`config.mk`:
```
export PLATFORM = asap7
export DESIGN_NAME = reg_perm_engine
export DESIGN_NICKNAME = d
export VERILOG_FILES = /design/src/rtl/reg_perm_engine.sv
export SDC_FILE = /design/constraint.sdc
export NUM_CORES = 1
export LEC_CHECK = 0
export BUFFER_PORTS_ARGS = -buffer_cell BUFx2_ASAP7_75t_R
export CORE_ASPECT_RATIO = 0.7
export CORE_UTILIZATION = 55
export CORNER = BC
export DETAILED_ROUTE_END_ITERATION = 16
export PLACE_DENSITY = 0.83
export SLEW_MARGIN = 20
export SYNTH_ARGS = -nofsm -noshare
export SYNTH_HDL_FRONTEND = slang
export SYNTH_SLANG_ARGS = --single-unit
```
`constraint.sdc`:
```
# times in ps, capacitances in fF
create_clock -name clk -period 266 [get_ports clk]
set_clock_uncertainty 5 [all_clocks]
set_input_delay 13.3 -clock clk [delete_from_list [all_inputs] [get_ports clk]]
set_output_delay 13.3 -clock clk [all_outputs]
set_load 2 [all_outputs]
```
`src/rtl/reg_perm_engine.sv`:
```
// Multi-channel register permutation engine: parallel load plus multi-step
// rotate-up / rotate-down / pairwise-swap / reverse commands with valid/ready.
module reg_perm_engine #(
  parameter int WIDTH = 8,
  parameter int NCH   = 4,
  parameter int CNT_W = 4
) (
  input  logic                   clk,
  input  logic                   rst_n,
  input  logic                   load_i,
  input  logic [NCH*WIDTH-1:0]   data_i,
  input  logic                   cmd_valid_i,
  output logic                   cmd_ready_o,
  input  logic [1:0]             cmd_mode_i,
  input  logic [CNT_W-1:0]       cmd_steps_i,
  output logic [NCH*WIDTH-1:0]   data_o,
  output logic                   busy_o,
  output logic                   done_o,
  output logic                   abort_o
);

  typedef enum logic {
    IDLE = 1'b0,
    RUN  = 1'b1
  } state_t;

  typedef enum logic [1:0] {
    M_ROTUP = 2'b00,
    M_ROTDN = 2'b01,
    M_SWAP  = 2'b10,
    M_REV   = 2'b11
  } mode_t;

  state_t                      state;
  mode_t                       mode_r;
  logic [CNT_W-1:0]            cnt;
  logic [NCH-1:0][WIDTH-1:0]   ch;
  logic [NCH-1:0][WIDTH-1:0]   nxt;

  assign cmd_ready_o = (state == IDLE) & ~load_i;
  assign data_o      = ch;

  // Every next value is taken from the pre-edge registers, so SWAP is a true exchange.
  for (genvar g = 0; g < NCH; g++) begin : g_perm
    localparam int UP = (g + NCH - 1) % NCH;
    localparam int DN = (g + 1) % NCH;
    localparam int SW = ((g ^ 1) < NCH) ? (g ^ 1) : g;
    localparam int RV = NCH - 1 - g;
    assign nxt[g] = (mode_r == M_ROTUP) ? ch[UP] :
                    (mode_r == M_ROTDN) ? ch[DN] :
                    (mode_r == M_SWAP)  ? ch[SW] :
                                          ch[RV];
  end

  always_ff @(posedge clk or negedge rst_n) begin
    if (!rst_n) begin
      state   <= IDLE;
      mode_r  <= M_ROTUP;
      cnt     <= '0;
      ch      <= '0;
      busy_o  <= 1'b0;
      done_o  <= 1'b0;
      abort_o <= 1'b0;
    end else begin
      done_o  <= 1'b0;
      abort_o <= 1'b0;
      unique case (state)
        IDLE: begin
          if (load_i) begin
            ch <= data_i;
          end else if (cmd_valid_i) begin
            mode_r <= mode_t'(cmd_mode_i);
            if (cmd_steps_i == '0) begin
              done_o <= 1'b1;
            end else begin
              cnt    <= cmd_steps_i;
              busy_o <= 1'b1;
              state  <= RUN;
            end
          end
        end
        RUN: begin
          if (load_i) begin
            ch      <= data_i;
            busy_o  <= 1'b0;
            abort_o <= 1'b1;
            state   <= IDLE;
          end else begin
            ch  <= nxt;
            cnt <= cnt - 1'b1;
            if (cnt == CNT_W'(1)) begin
              busy_o <= 1'b0;
              done_o <= 1'b1;
              state  <= IDLE;
            end
          end
        end
        default: state <= IDLE;
      endcase
    end
  end

endmodule

```
Word level (Yosys, flattened, before mapping):

Index checks and enable logic that the tools add are counted.
Widths: inputs -> output; s select.

* register bits after elaboration: 42
* latch bits: 0
* RAM bits: 0
* ROM bits: 0
* bits of input ports: 42
* memories kept: 0

* add/sub/neg operators: 1
* $mul: 0
* divide/modulo/power cells: 0
* order comparisons: 0
* eq/ne operators: 9
* shift-type cells: 0
* multiplexer cells: 40
* bitwise logic cells: 3
* reductions and logical operators: 5

Operators with widths (count)
* $mux 8: 12
* $mux 32: 2
* $pmux 32 s2: 1
* $mux 1: 17
* $mux 4: 4
* $ne 2x2->1 const B: 5
* $pmux 4 s2: 1
* $reduce_and 4->1: 2
* $pmux 1 s2: 3
* $eq 4x1->1 const B: 1
* $logic_not 4->1: 1
* $sub 4x1->4 const B: 1
* $ne 3x2->1 const B: 1
* $reduce_and 3->1: 1
* $eq 2x1->1 const B: 1
* $eq 2x2->1 const B: 1
* $logic_not 2->1: 1
* $not 1->1: 2
* $and 1x1->1: 1

Longest topological paths before layout:

Gate-level depths: netlist (run 1).

* depth after elaboration: 6
* mapped depth: 6
* gate-level depth less buffers: 4

Least setup slack after synthesis (run 1):

Ideal clock, no wire load.

* path kind: flip-flop to flip-flop
* start point: reg mode_r[0]
* end point: reg ch (netlist bit data_o[19])
* setup time: 15.5 ps
* arrival: 147.0 ps
* required time: 245.5 ps
* slack: 98.5 ps
* cell stages (with the launch flop): 7
* path buffers: 2
* clock period less this slack: 167.5 ps
* cell sequence: DFFASRHQNx1 BUFx6f XOR2x2 BUFx4f NAND2x1 OA211x2 AOI221x1

* cells in the longest elaborated chain, start to end: 6

RTL lines
* start: declaration: line 35 `mode_t mode_r;`
* start signal: assignment: line 72 `mode_r <= mode_t'(cmd_mode_i);`
* $eq 2x2->1: line 51 `(mode_r == M_SWAP) ? ch[SW] :`
* $mux 8: line 51
* $mux 8: line 50 `(mode_r == M_ROTDN) ? ch[DN] :`
* $mux 8 (*): line 49 `assign nxt[g] = (mode_r == M_ROTUP) ? ch[UP] :`
* $mux 32 (*): line 83 `if (load_i) begin`
* $pmux 32 s2 (*): line 67 `unique case (state)`
* end signal: assignment: line 70 `ch <= data_i;`
* end signal: assignment: line 84 `ch <= data_i;`
* end signal: assignment: line 89 `ch <= nxt;`
* end: declaration: line 37 `logic [NCH-1:0][WIDTH-1:0] ch;`

Every way passes the cells marked *; elsewhere a longest branch is shown, timed or not.
A chain may end at the register's enable or synchronous reset.

Final worst setup path (run 1):

* start point: reg state
* end point: out cmd_ready_o

* cells in the longest elaborated chain, start to end: 2

RTL lines
* start: declaration: line 34 `state_t state;`
* start signal: assignment: line 57 `state <= IDLE;`
* start signal: assignment: line 78 `state <= RUN;`
* start signal: assignment: line 87 `state <= IDLE;`
* $not 1->1 (no line)
* $and 1x1->1: line 40 `assign cmd_ready_o = (state == IDLE) & ~load_i;`
* end: declaration: line 13 `output logic cmd_ready_o,`

Every way passes these cells.

==> summary.txt, run 1 <==
GRT
------------------------------------------------------------------------------------------------------
M2 GRT Util .............................................................................        25.3%
Maximum number of pins on one net before global-route repair ............................           43
Total GRT Usage .........................................................................        11.0%
First-pass GRT wire length ..............................................................      1490 µm
Layer with the highest usage ............................................................           M2
Global-route M3 utilization .............................................................        20.3%
Gr ovfl total ...........................................................................            0
M4 global-route usage ...................................................................        4.73%
Number of global-route vias before repair ...............................................        3,237

TIMING
------------------------------------------------------------------------------------------------------
Relative slew slack .....................................................................        51.0%
Setup slack after layout ................................................................      40.1 ps
FMAX ....................................................................................     4430 MHz
Share of the cycle needed by the critical path after routing ............................        84.9%
Slew Viols, Final .......................................................................            0
Final count of negative-setup-slack endpoints ...........................................            0
RSZ-0062 raised after global routing ....................................................        false
Final hold viol count ...................................................................            0
Worst Tran Pin Value ....................................................................       157 ps
Time the worst path needs with I/O delays and setup .....................................       226 ps
TNS Setup ...............................................................................         0 ps

SYNTH
------------------------------------------------------------------------------------------------------
Flip-flop cell with the highest count after synthesis ...................................  DFFASRHQNx1
Netlist Area Pre-Place ..................................................................     37.8 µm²
Synthesis Warnings ......................................................................            1
Sequential fraction of the synthesis area ...............................................        42.2%
Post-synthesis async set-or-reset flop share ............................................         100%
Average footprint of a synthesized cell .................................................    0.136 µm²
Synth Register Bits .....................................................................           42
Number of library cell types mapped by synthesis ........................................           26
Instance count of the mapped netlist ....................................................          278

WORST SETUP PATH
------------------------------------------------------------------------------------------------------
Data arrival time of the critical path ..................................................       208 ps
Crit Path Category ...................................................................... register to output pin
Critical-path cell list ................................................................. BUFx3, AND2x2, BUFx2
FF-to-FF End ............................................................................    mode_r[0]
Highest-delay cell along the critical path ..............................................       AND2x2
Count of buffer and inverter cells on the critical path .................................            2
Setup slack of the most critical reg-to-reg path ........................................        52 ps
Required time reported for the critical path endpoint ...................................       248 ps
CP Launch Type ..........................................................................     register
Logic depth of the worst register-to-register path ......................................            6
Max FO, Critical Path ...................................................................           24
Crit path capture type ..................................................................   output pin
Largest delay contributor family on the critical path ................................... buffers and inverters
Slowest cell delay on critical path .....................................................        52 ps
Reg-to-reg critical path startpoint .....................................................        state

HOLD PATH
------------------------------------------------------------------------------------------------------
Hold endpoint ...........................................................................       done_o
Hold WC Path Type ....................................................................... primary input to register
HP Start ................................................................................  cmd_valid_i
Worst Hold Depth ........................................................................            3

DIE
------------------------------------------------------------------------------------------------------
Core footprint ..........................................................................     66.3 µm²
Top Ports ...............................................................................           78
Die X-Extent ............................................................................      11.9 µm
Initial core utilization ................................................................        56.9%
Die Footprint ...........................................................................      106 µm²
Number of placement rows ................................................................           25
Die Span Y ..............................................................................      8.93 µm

PLACED DESIGN
------------------------------------------------------------------------------------------------------
Port Buffer Count .......................................................................           77
Final weighted congestion in routability-driven placement ...............................        0.598
Worst slack at placement ................................................................      76.4 ps
HPWL after DPL ..........................................................................       628 µm
Area after detailed placement ...........................................................     45.3 µm²
Cell Count Post-Placement ...............................................................          429

POWER
------------------------------------------------------------------------------------------------------
Maximum vdd drop ........................................................................      4380 µV
Power density over the cells ............................................................ 15,200 nW/µm²
Leakage power summed over all cells .....................................................      24.1 nW

CELLS AND AREA
------------------------------------------------------------------------------------------------------
Layout cell share with drive strength beyond 1 ..........................................        45.8%
Area growth from synthesis to layout ....................................................        38.3%
Final Instance Area .....................................................................     52.2 µm²
Final Net Count .........................................................................          513
ANT cells ...............................................................................            0
Layout Cells excl Fill ..................................................................          522

CLOCK TREE
------------------------------------------------------------------------------------------------------
Clock Path Buffers ......................................................................            2
Number of sinks on the clock net ........................................................           42
Master cell of the clock root buffer ....................................................        BUFx2
Later-pin clock latency in the skew report ..............................................        42 ps
Clock transition at the register clock pins on the worst setup and hold paths after CTS .        30 ps
PostCTS Resize Cnt ......................................................................            0
Number of buffers created by CTS ........................................................            5
TritonCTS clock tree ....................................................................        built
Number of H-tree levels .................................................................            2

STATUS
------------------------------------------------------------------------------------------------------
Outcome ................................................................................. finished clean

ROUTING
------------------------------------------------------------------------------------------------------
Antenna-violating nets left .............................................................            0
Routed WL ...............................................................................       931 µm
Per-cell routed wire length .............................................................      1.78 µm
Starting DRC count in detailed routing ..................................................          118
Post-route DRC ..........................................................................            0
Vias after detailed routing .............................................................        3,473
Pre-antenna DRT Iters ...................................................................            4
Vias per cell ...........................................................................         6.65

FLOW RUN
------------------------------------------------------------------------------------------------------
Max-cap violation count .................................................................            0

## layout make-up
| type | count | area (µm²) |
|---|---|---|
| multi-input combinational | 151 | 17.3 |
| sequential | 42 | 15.9 |
| fill | 329 | 14.1 |
| timing repair buffer | 167 | 12.2 |
| inverter | 62 | 2.71 |
| tie | 42 | 1.84 |
| tap | 50 | 1.46 |
| clock buffer | 7 | 0.671 |
| clock inverter | 1 | 0.102 |
## synth_stat cells (2+ instances only)
| cell type | number | area, µm² |
|---|---|---|
| AND3x1 | 22 | 1.92 |
| BUFx2 | 18 | 1.31 |
| AO22x1 | 2 | 0.262 |
| AND2x2 | 5 | 0.437 |
| AO32x1 | 2 | 0.233 |
| OAI21x1 | 2 | 0.233 |
| BUFx6f | 2 | 0.292 |
| AO221x1 | 16 | 2.33 |
| INVx1 | 62 | 2.71 |
| AO21x1 | 12 | 1.05 |
| NAND2x1 | 33 | 2.89 |
| OA211x2 | 19 | 2.22 |
| DFFASRHQNx1 | 42 | 15.9 |
| AOI221x1 | 16 | 3.27 |
| OA21x2 | 14 | 1.43 |
## layer usage
layer | part of all wire [%] | routed length (µm) | up-vias
M1 | - | - | 1295
M2 | 33 | 305 | 1808
M3 | 45 | 421 | 311
M4 | 17 | 156 | 59
M5 | 5.0 | 47 | 0
M6 | 0 | 0 | 0
M7 | 0 | 0 | -
## repair_timing
item | 4_1_cts | 5_1_grt
endpoints found under the hold margin | 80 | 10
setup buffers | 0 | 0
setup endpoints to repair | 0 | 0
hold buffers | 83 | 2
## worst reg2reg max path, stage by stage (launching register included)
cell	delay [ps]
DFFASRHQNx1	49
BUFx3	33
AND2x2	53
AND3x1	26
BUFx2	13
AO21x1	10
BUFx2	12
## report_power, final
group / internal, mW / total (mW) / leakage [nW] / switching (mW)
clock network: 0.0591 / 0.142 / 0.571 / 0.0833
logic: 0.169 / 0.354 / 18.6 / 0.185
registers: 0.257 / 0.299 / 4.96 / 0.0419
total: 0.485 / 0.796 / 24.1 / 0.311
## cells in the final DEF, fill, tap and decap left out, drive strengths merged
cell       netlist  routed
OR3              1       1
AND2             5       5
AO21            12      12
AO22             2       2
OR4              1       1
OR2              1       1
TIEHI            1      42
OAI22            1       1
OA21            14      14
BUF             22     174
AND4             1       1
AO31             1       1
AND3            22      22
OA211           19      19
NOR2             1       1
OAI21            2       2
XOR2             1       1
DFFASRHQN       42      42
AO221           16      16
AO32             2       2
INV             62      63
NAND2           33      33
AOI221          16      16
## worst max-delay path by stage
stage,to,start,slack (ps),cells past startpoint
floorplan,data_o[19],mode_r[0],98,6
global route,cmd_ready_o,state,33,3
finish,cmd_ready_o,state,40,3
CTS,cmd_ready_o,state,41,3
global placement,data_o[21],load_i,80,5
detailed placement,data_o[21],load_i,76,5
## sequential cells by signal, indices dropped and copies added (netlist names)
signal   flops
abort_o      1
busy_o       1
cnt          4
data_o      32
done_o       1
mode_r       2
state        1
## stage by stage
step / hold slack, ps / power [mW] / util, %
floorplan: -8.60 / 0.554 / -
global placement: 26.2 / 0.616 / 68.2
detailed placement: 26.7 / 0.620 / 68.2
CTS: 0.0952 / 0.790 / 78.5
global route: 0.0963 / 0.820 / 78.7
finish: 0.752 / 0.796 / 78.7
## logic make-up after synthesis
| group | count (synthesis) | share of synthesized area, % |
|---|---|---|
| compound gates | 85 | 30.2 |
| xor+xnor | 1 | 0.425 |
| buf+inv | 84 | 12.0 |
| flops | 42 | 42.2 |
| other cells | 1 | 0.116 |
| simple gates | 65 | 15.1 |
(Power assumes the default switching activity.)
==> run 2: changes to the inputs <==
--- a/config.mk
+++ b/config.mk
@@ -7,10 +7,10 @@
 export LEC_CHECK = 0
 export BUFFER_PORTS_ARGS = -buffer_cell BUFx2_ASAP7_75t_R
 export CORE_ASPECT_RATIO = 0.7
-export CORE_UTILIZATION = 55
+export CORE_UTILIZATION = 49
 export CORNER = BC
 export DETAILED_ROUTE_END_ITERATION = 16
-export PLACE_DENSITY = 0.83
+export PLACE_DENSITY = 0.79
 export SLEW_MARGIN = 20
 export SYNTH_ARGS = -nofsm -noshare
 export SYNTH_HDL_FRONTEND = slang
==> constraint.sdc (replaced) <==
# times in ps, capacitances in fF
create_clock -name clk -period 205 [get_ports clk]
set_clock_uncertainty 5 [all_clocks]
set_input_delay 10.25 -clock clk [delete_from_list [all_inputs] [get_ports clk]]
set_output_delay 10.25 -clock clk [all_outputs]
set_load 2 [all_outputs]
==> run 2 against run 1 <==
Effect of this change: utilization decreased by 6.1 points; sequential share of layout area is 0.51 points lower; count of clock-buffer cells in the layout up 1; wire length increased by 2.0%; power increased by 32%; die area rose by 9.8%; critical path type is now register to register; clock power rose by 37%; hold slack improved by 1.5 ps.
==> summary.txt, run 2 (synthesis gave the netlist of run 1 again) <==
STATUS
------------------------------------------------------------------------------------------------------
Outcome ................................................................................. finished clean

CELLS AND AREA
------------------------------------------------------------------------------------------------------
Area growth from synthesis to layout ....................................................        40.7%
Fill cell instance count of the final layout ............................................          361
Footprint of the flip-flops and latches .................................................     15.9 µm²
Layout cell share with drive strength beyond 1 ..........................................        46.7%
Most frequent standard cell in the layout excluding fill and tap cells ..................        BUFx2
Flip-flop count of the largest register after layout ....................................           32
Most used cells in the layout excluding fill and tap cells .............................. 172 x BUFx2, 62 x INVx1, 42 x DFFASRHQNx1, 42 x TIEHIx1, 33 x NAND2x1
ANT cells ...............................................................................            0
Multi-input combinational cell area .....................................................     17.3 µm²
Final Net Count .........................................................................          521

TIMING
------------------------------------------------------------------------------------------------------
Final hold viol count ...................................................................            0
TNS Setup ...............................................................................         0 ps
Worst Tran Pin Value ....................................................................       152 ps
RSZ-0062 raised after global routing ....................................................        false
FMAX ....................................................................................     5340 MHz
Setup slack after layout ................................................................      17.8 ps
Relative slew slack .....................................................................        52.5%
Final count of negative-setup-slack endpoints ...........................................            0
Time the worst path needs with I/O delays and setup .....................................       187 ps
Slew Viols, Final .......................................................................            0
Share of the cycle needed by the critical path after routing ............................        91.3%

WORST SETUP PATH
------------------------------------------------------------------------------------------------------
Data arrival time of the critical path ..................................................       210 ps
Crit Path Category ...................................................................... register to register
Required time reported for the critical path endpoint ...................................       227 ps
Max FO, Critical Path ...................................................................           32
CP Launch Type ..........................................................................     register
Crit path capture type ..................................................................     register

PLACED DESIGN
------------------------------------------------------------------------------------------------------
Port Buffer Count .......................................................................           77
HPWL after DPL ..........................................................................       618 µm
Worst slack at placement ................................................................      36.7 ps
Final weighted congestion in routability-driven placement ...............................        0.596

DIE
------------------------------------------------------------------------------------------------------
Die Footprint ...........................................................................      117 µm²
Top Ports ...............................................................................           78
Core footprint ..........................................................................     73.2 µm²
Number of placement rows ................................................................           26
Die X-Extent ............................................................................      12.5 µm
Initial core utilization ................................................................        51.6%
Die Span Y ..............................................................................      9.34 µm

ROUTING
------------------------------------------------------------------------------------------------------
Pre-antenna DRT Iters ...................................................................            4
Per-cell routed wire length .............................................................      1.79 µm
Vias after detailed routing .............................................................        3,504
Vias per cell ...........................................................................         6.59
Antenna-violating nets left .............................................................            0
Routed WL ...............................................................................       950 µm
Post-route DRC ..........................................................................            0
Starting DRC count in detailed routing ..................................................          111

CLOCK TREE
------------------------------------------------------------------------------------------------------
Setup bufs post-CTS .....................................................................            0
Master cell of the clock root buffer ....................................................        BUFx2
Number of H-tree levels .................................................................            2
Number of buffers created by CTS ........................................................            5
Number of sinks on the clock net ........................................................           42
Later-pin clock latency in the skew report ..............................................        40 ps
Clock Path Buffers ......................................................................            2
TritonCTS clock tree ....................................................................        built
Clock transition at the register clock pins on the worst setup and hold paths after CTS .        29 ps

POWER
------------------------------------------------------------------------------------------------------
Maximum vdd drop ........................................................................      8280 µV
Final total power .......................................................................      1.05 mW
Power density over the cells ............................................................ 19,800 nW/µm²
Leakage power summed over all cells .....................................................      24.8 nW

GRT
------------------------------------------------------------------------------------------------------
Gr ovfl total ...........................................................................            0
Maximum number of pins on one net before global-route repair ............................           43
First-pass GRT wire length ..............................................................      1510 µm
Number of global-route vias before repair ...............................................        3,226
Total GRT Usage .........................................................................        9.99%

FLOW RUN
------------------------------------------------------------------------------------------------------
Max-cap violation count .................................................................            0

HOLD PATH
------------------------------------------------------------------------------------------------------
Hold WC Path Type ....................................................................... primary input to register

run 2: cell types whose count changed in the layout (fill, tap and decap cells not counted):
cell,change
BUFx8,+1
BUFx2,+4
BUFx6f,+2
BUFx3,+2
INVx5,-1
run 2: worst paths after layout:
| check | startpoint | endpoint | slack [ps] | depth (start not counted) |
|---|---|---|---|---|
| worst max-delay path | mode_r[0] | data_o[5] | 18 | 6 |
| worst min-delay path | cmd_steps_i[0] | cnt[0] | 2 | 3 |
| worst max register to register | mode_r[0] | data_o[5] | 18 | 6 |
| worst min register to register | data_o[18] | data_o[18] | 41 | 1 |
| max in group asynchronous | rst_n | data_o[19] | 150 | 3 |
| min in group asynchronous | rst_n | done_o | 9 | 3 |
run 2: report_power, final:
group / switching (mW) / internal, mW / total, mW
sequential: 0.0536 / 0.333 / 0.387
combinational: 0.241 / 0.229 / 0.470
clock: 0.101 / 0.0942 / 0.195
total: 0.396 / 0.657 / 1.05
run 2: per-layer routing:
metal  global-route usage [%]  up-vias  wire (µm)
M1                          -     1311          -
M4                       3.99       41        130
M7                          0        -          0
M3                       19.2      309        454
M6                          0        0          0
M2                       22.9     1843        329
M5                       2.84        0         36
run 2: layout make-up:
type	instances	area share, %
clock buffers	8	1.59
repair buffers	175	24.5
multi-input cells	151	32.5
well taps	52	2.85
tie cells	42	3.46
inverters	62	5.11
flip-flops and latches	42	30.0
run 2: repair_timing:
item,in CTS,in global routing
hold buffers,87,2
hold endpoints to repair,80,7
resized for setup,0,0
run 2: worst max-delay path: stages (launching register included):
cell	delay, ps
DFFASRHQNx1	51
XOR2x2	29
BUFx6f	21
NAND2x1	8
OA211x2	28
AOI221x1	11
BUFx2	16
run 2: through the flow:
stage | cells | area (µm²) | util, % | hold WS, ps
6_report | 532 | 53.1 | 72.6 | 2.21
5_1_grt | 532 | 53.1 | 72.6 | 0.335
4_1_cts | 530 | 53.0 | 72.4 | 0.163
3_5_place_dp | 435 | 45.8 | 62.6 | 23.7
3_3_place_gp | 435 | 45.8 | 62.6 | 23.3
2_1_floorplan | 319 | 39.6 | - | -11.7
==> run 3: changes to the inputs <==
--- a/config.mk
+++ b/config.mk
@@ -9,6 +9,7 @@
 export CORE_ASPECT_RATIO = 0.7
 export CORE_UTILIZATION = 49
 export CORNER = BC
+export CTS_CLUSTER_DIAMETER = 30
 export DETAILED_ROUTE_END_ITERATION = 16
 export PLACE_DENSITY = 0.79
 export SLEW_MARGIN = 20
==> constraint.sdc (replaced) <==
# times in ps, capacitances in fF
create_clock -name clk -period 205 [get_ports clk]
set_clock_uncertainty 5 [all_clocks]
set_input_delay 41 -clock clk [delete_from_list [all_inputs] [get_ports clk]]
set_output_delay 41 -clock clk [all_outputs]
set_load 2 [all_outputs]
==> run 3 against run 2 <==
Effect of this change: via count down 12%; largest cell class unchanged; utilization fell by 9.0 points; power fell by 8.4%; sequential cell count did not move; critical endpoint is now cmd_ready_o.
==> summary.txt, run 3 (synthesis gave the netlist of run 1 again) <==
STATUS
------------------------------------------------------------------------------------------------------
Outcome ................................................................................. finished clean

ROUTING
------------------------------------------------------------------------------------------------------
Post-route DRC ..........................................................................            0
Starting DRC count in detailed routing ..................................................           70
Antenna-violating nets left .............................................................            0
Wire length on M2 .......................................................................       302 µm
Pre-antenna DRT Iters ...................................................................            4
Vias per cell ...........................................................................         6.98
Per-cell routed wire length .............................................................      1.94 µm
M4 routed wirelength ....................................................................       133 µm
Wire length on M3 .......................................................................       382 µm
Routed WL ...............................................................................       859 µm
Vias after detailed routing .............................................................        3,090

CLOCK TREE
------------------------------------------------------------------------------------------------------
Number of buffers created by CTS ........................................................            5
Clock transition at the register clock pins on the worst setup and hold paths after CTS .        29 ps
Setup bufs post-CTS .....................................................................            0
Master cell of the clock root buffer ....................................................        BUFx2
Number of H-tree levels .................................................................            2
TritonCTS clock tree ....................................................................        built
Clock Path Buffers ......................................................................            2
Number of sinks on the clock net ........................................................           42
Later-pin clock latency in the skew report ..............................................        40 ps

CELLS AND AREA
------------------------------------------------------------------------------------------------------
Most frequent standard cell in the layout excluding fill and tap cells ..................        BUFx2
Layout cell share with drive strength beyond 1 ..........................................        34.5%
Area growth from synthesis to layout ....................................................        23.2%
Final Net Count .........................................................................          432
Layout Cells excl Fill ..................................................................          443
Fill cell instance count of the final layout ............................................          415
Footprint of the flip-flops and latches .................................................     15.9 µm²
Multi-input combinational cell area .....................................................     17.3 µm²
Most used cells in the layout excluding fill and tap cells .............................. 84 x BUFx2, 62 x INVx1, 42 x DFFASRHQNx1, 42 x TIEHIx1, 33 x NAND2x1
Flip-flop count of the largest register after layout ....................................           32
Final core utilization ..................................................................        63.6%
ANT cells ...............................................................................            0

DIE
------------------------------------------------------------------------------------------------------
Core footprint ..........................................................................     73.2 µm²
Die Footprint ...........................................................................      117 µm²
Number of placement rows ................................................................           26
Initial core utilization ................................................................        51.6%
Die Span Y ..............................................................................      9.34 µm
Top Ports ...............................................................................           78
Die X-Extent ............................................................................      12.5 µm

TIMING
------------------------------------------------------------------------------------------------------
FMAX ....................................................................................     5220 MHz
Relative slew slack .....................................................................        53.9%
Time the worst path needs with I/O delays and setup .....................................       191 ps
RSZ-0062 raised after global routing ....................................................        false
WHS .....................................................................................      7.50 ps
Final hold viol count ...................................................................            0
Slew Viols, Final .......................................................................            0
Worst Tran Pin Value ....................................................................       148 ps
Share of the cycle needed by the critical path after routing ............................        93.4%
TNS Setup ...............................................................................         0 ps
Final count of negative-setup-slack endpoints ...........................................            0

WORST SETUP PATH
------------------------------------------------------------------------------------------------------
Required time reported for the critical path endpoint ...................................       159 ps
Crit Path Category ...................................................................... register to output pin
Max FO, Critical Path ...................................................................           11
Data arrival time of the critical path ..................................................       145 ps
CP Launch Type ..........................................................................     register
Crit path capture type ..................................................................   output pin

GRT
------------------------------------------------------------------------------------------------------
Maximum number of pins on one net before global-route repair ............................           43
Gr ovfl total ...........................................................................            0
Total GRT Usage .........................................................................        8.94%
Number of global-route vias before repair ...............................................        2,853
First-pass GRT wire length ..............................................................      1330 µm

POWER
------------------------------------------------------------------------------------------------------
Power density over the cells ............................................................ 20,700 nW/µm²
Final total power .......................................................................     0.964 mW
Maximum vdd drop ........................................................................      7190 µV
Leakage power summed over all cells .....................................................      20.8 nW

FLOW RUN
------------------------------------------------------------------------------------------------------
Max-cap violation count .................................................................            0

HOLD PATH
------------------------------------------------------------------------------------------------------
Hold WC Path Type ....................................................................... primary input to register

PLACED DESIGN
------------------------------------------------------------------------------------------------------
Cell Count Post-Placement ...............................................................          435
HPWL after DPL ..........................................................................       629 µm
Final weighted congestion in routability-driven placement ...............................        0.614
Port Buffer Count .......................................................................           77

-- run 3: worst max-delay path: stages, from the launching register on --
cell         delay (ps)
DFFASRHQNx1          56
AND2x4               28
BUFx2                19
-- run 3: cell type report --
type	count	area share, %
clock inverter	1	0.157
tap	52	3.26
multi-input combinational	151	37.2
clock buffer	7	1.10
timing repair buffer	86	14.3
sequential	42	34.2
tie	42	3.95
inverter	62	5.83
-- run 3: per-layer routing --
layer	global-route usage, %	share of wire, %	up-vias
M7	0	0	-
M6	0	0	0
M5	3.35	4.5	0
M4	3.60	15	43
M3	15.7	44	314
M2	21.6	35	1600
M1	-	-	1133
-- run 3: power breakdown --
| group | leakage [nW] | internal, mW | switching (mW) |
|---|---|---|---|
| combinational | 15.5 | 0.198 | 0.228 |
| clock | 0.353 | 0.0483 | 0.103 |
| sequential | 4.96 | 0.333 | 0.0524 |
| total | 20.8 | 0.580 | 0.384 |
-- run 3: stage by stage --
step	setup slack [ps]	area, µm²
after floorplan	37.5	39.6
after global placement	33.6	45.9
after detailed placement	32.3	45.9
after CTS	5.06	46.5
after global routing	8.00	46.5
final	13.6	46.5
-- run 3: final timing paths --
check                      startpoint     endpoint  slack, ps  cells past startpoint
setup / recovery                state  cmd_ready_o         14                      2
hold / removal              data_i[3]    data_o[3]          8                      3
setup reg to reg            mode_r[0]   data_o[23]         30                      5
hold reg to reg            data_o[21]   data_o[21]         40                      1
max in group asynchronous       rst_n   data_o[19]        144                      1
min in group asynchronous       rst_n    data_o[2]         18                      1
-- run 3: timing repair --
item	in CTS	in global routing
resized for setup	0	1
hold buffers	0	0
endpoints found under the setup margin	0	1
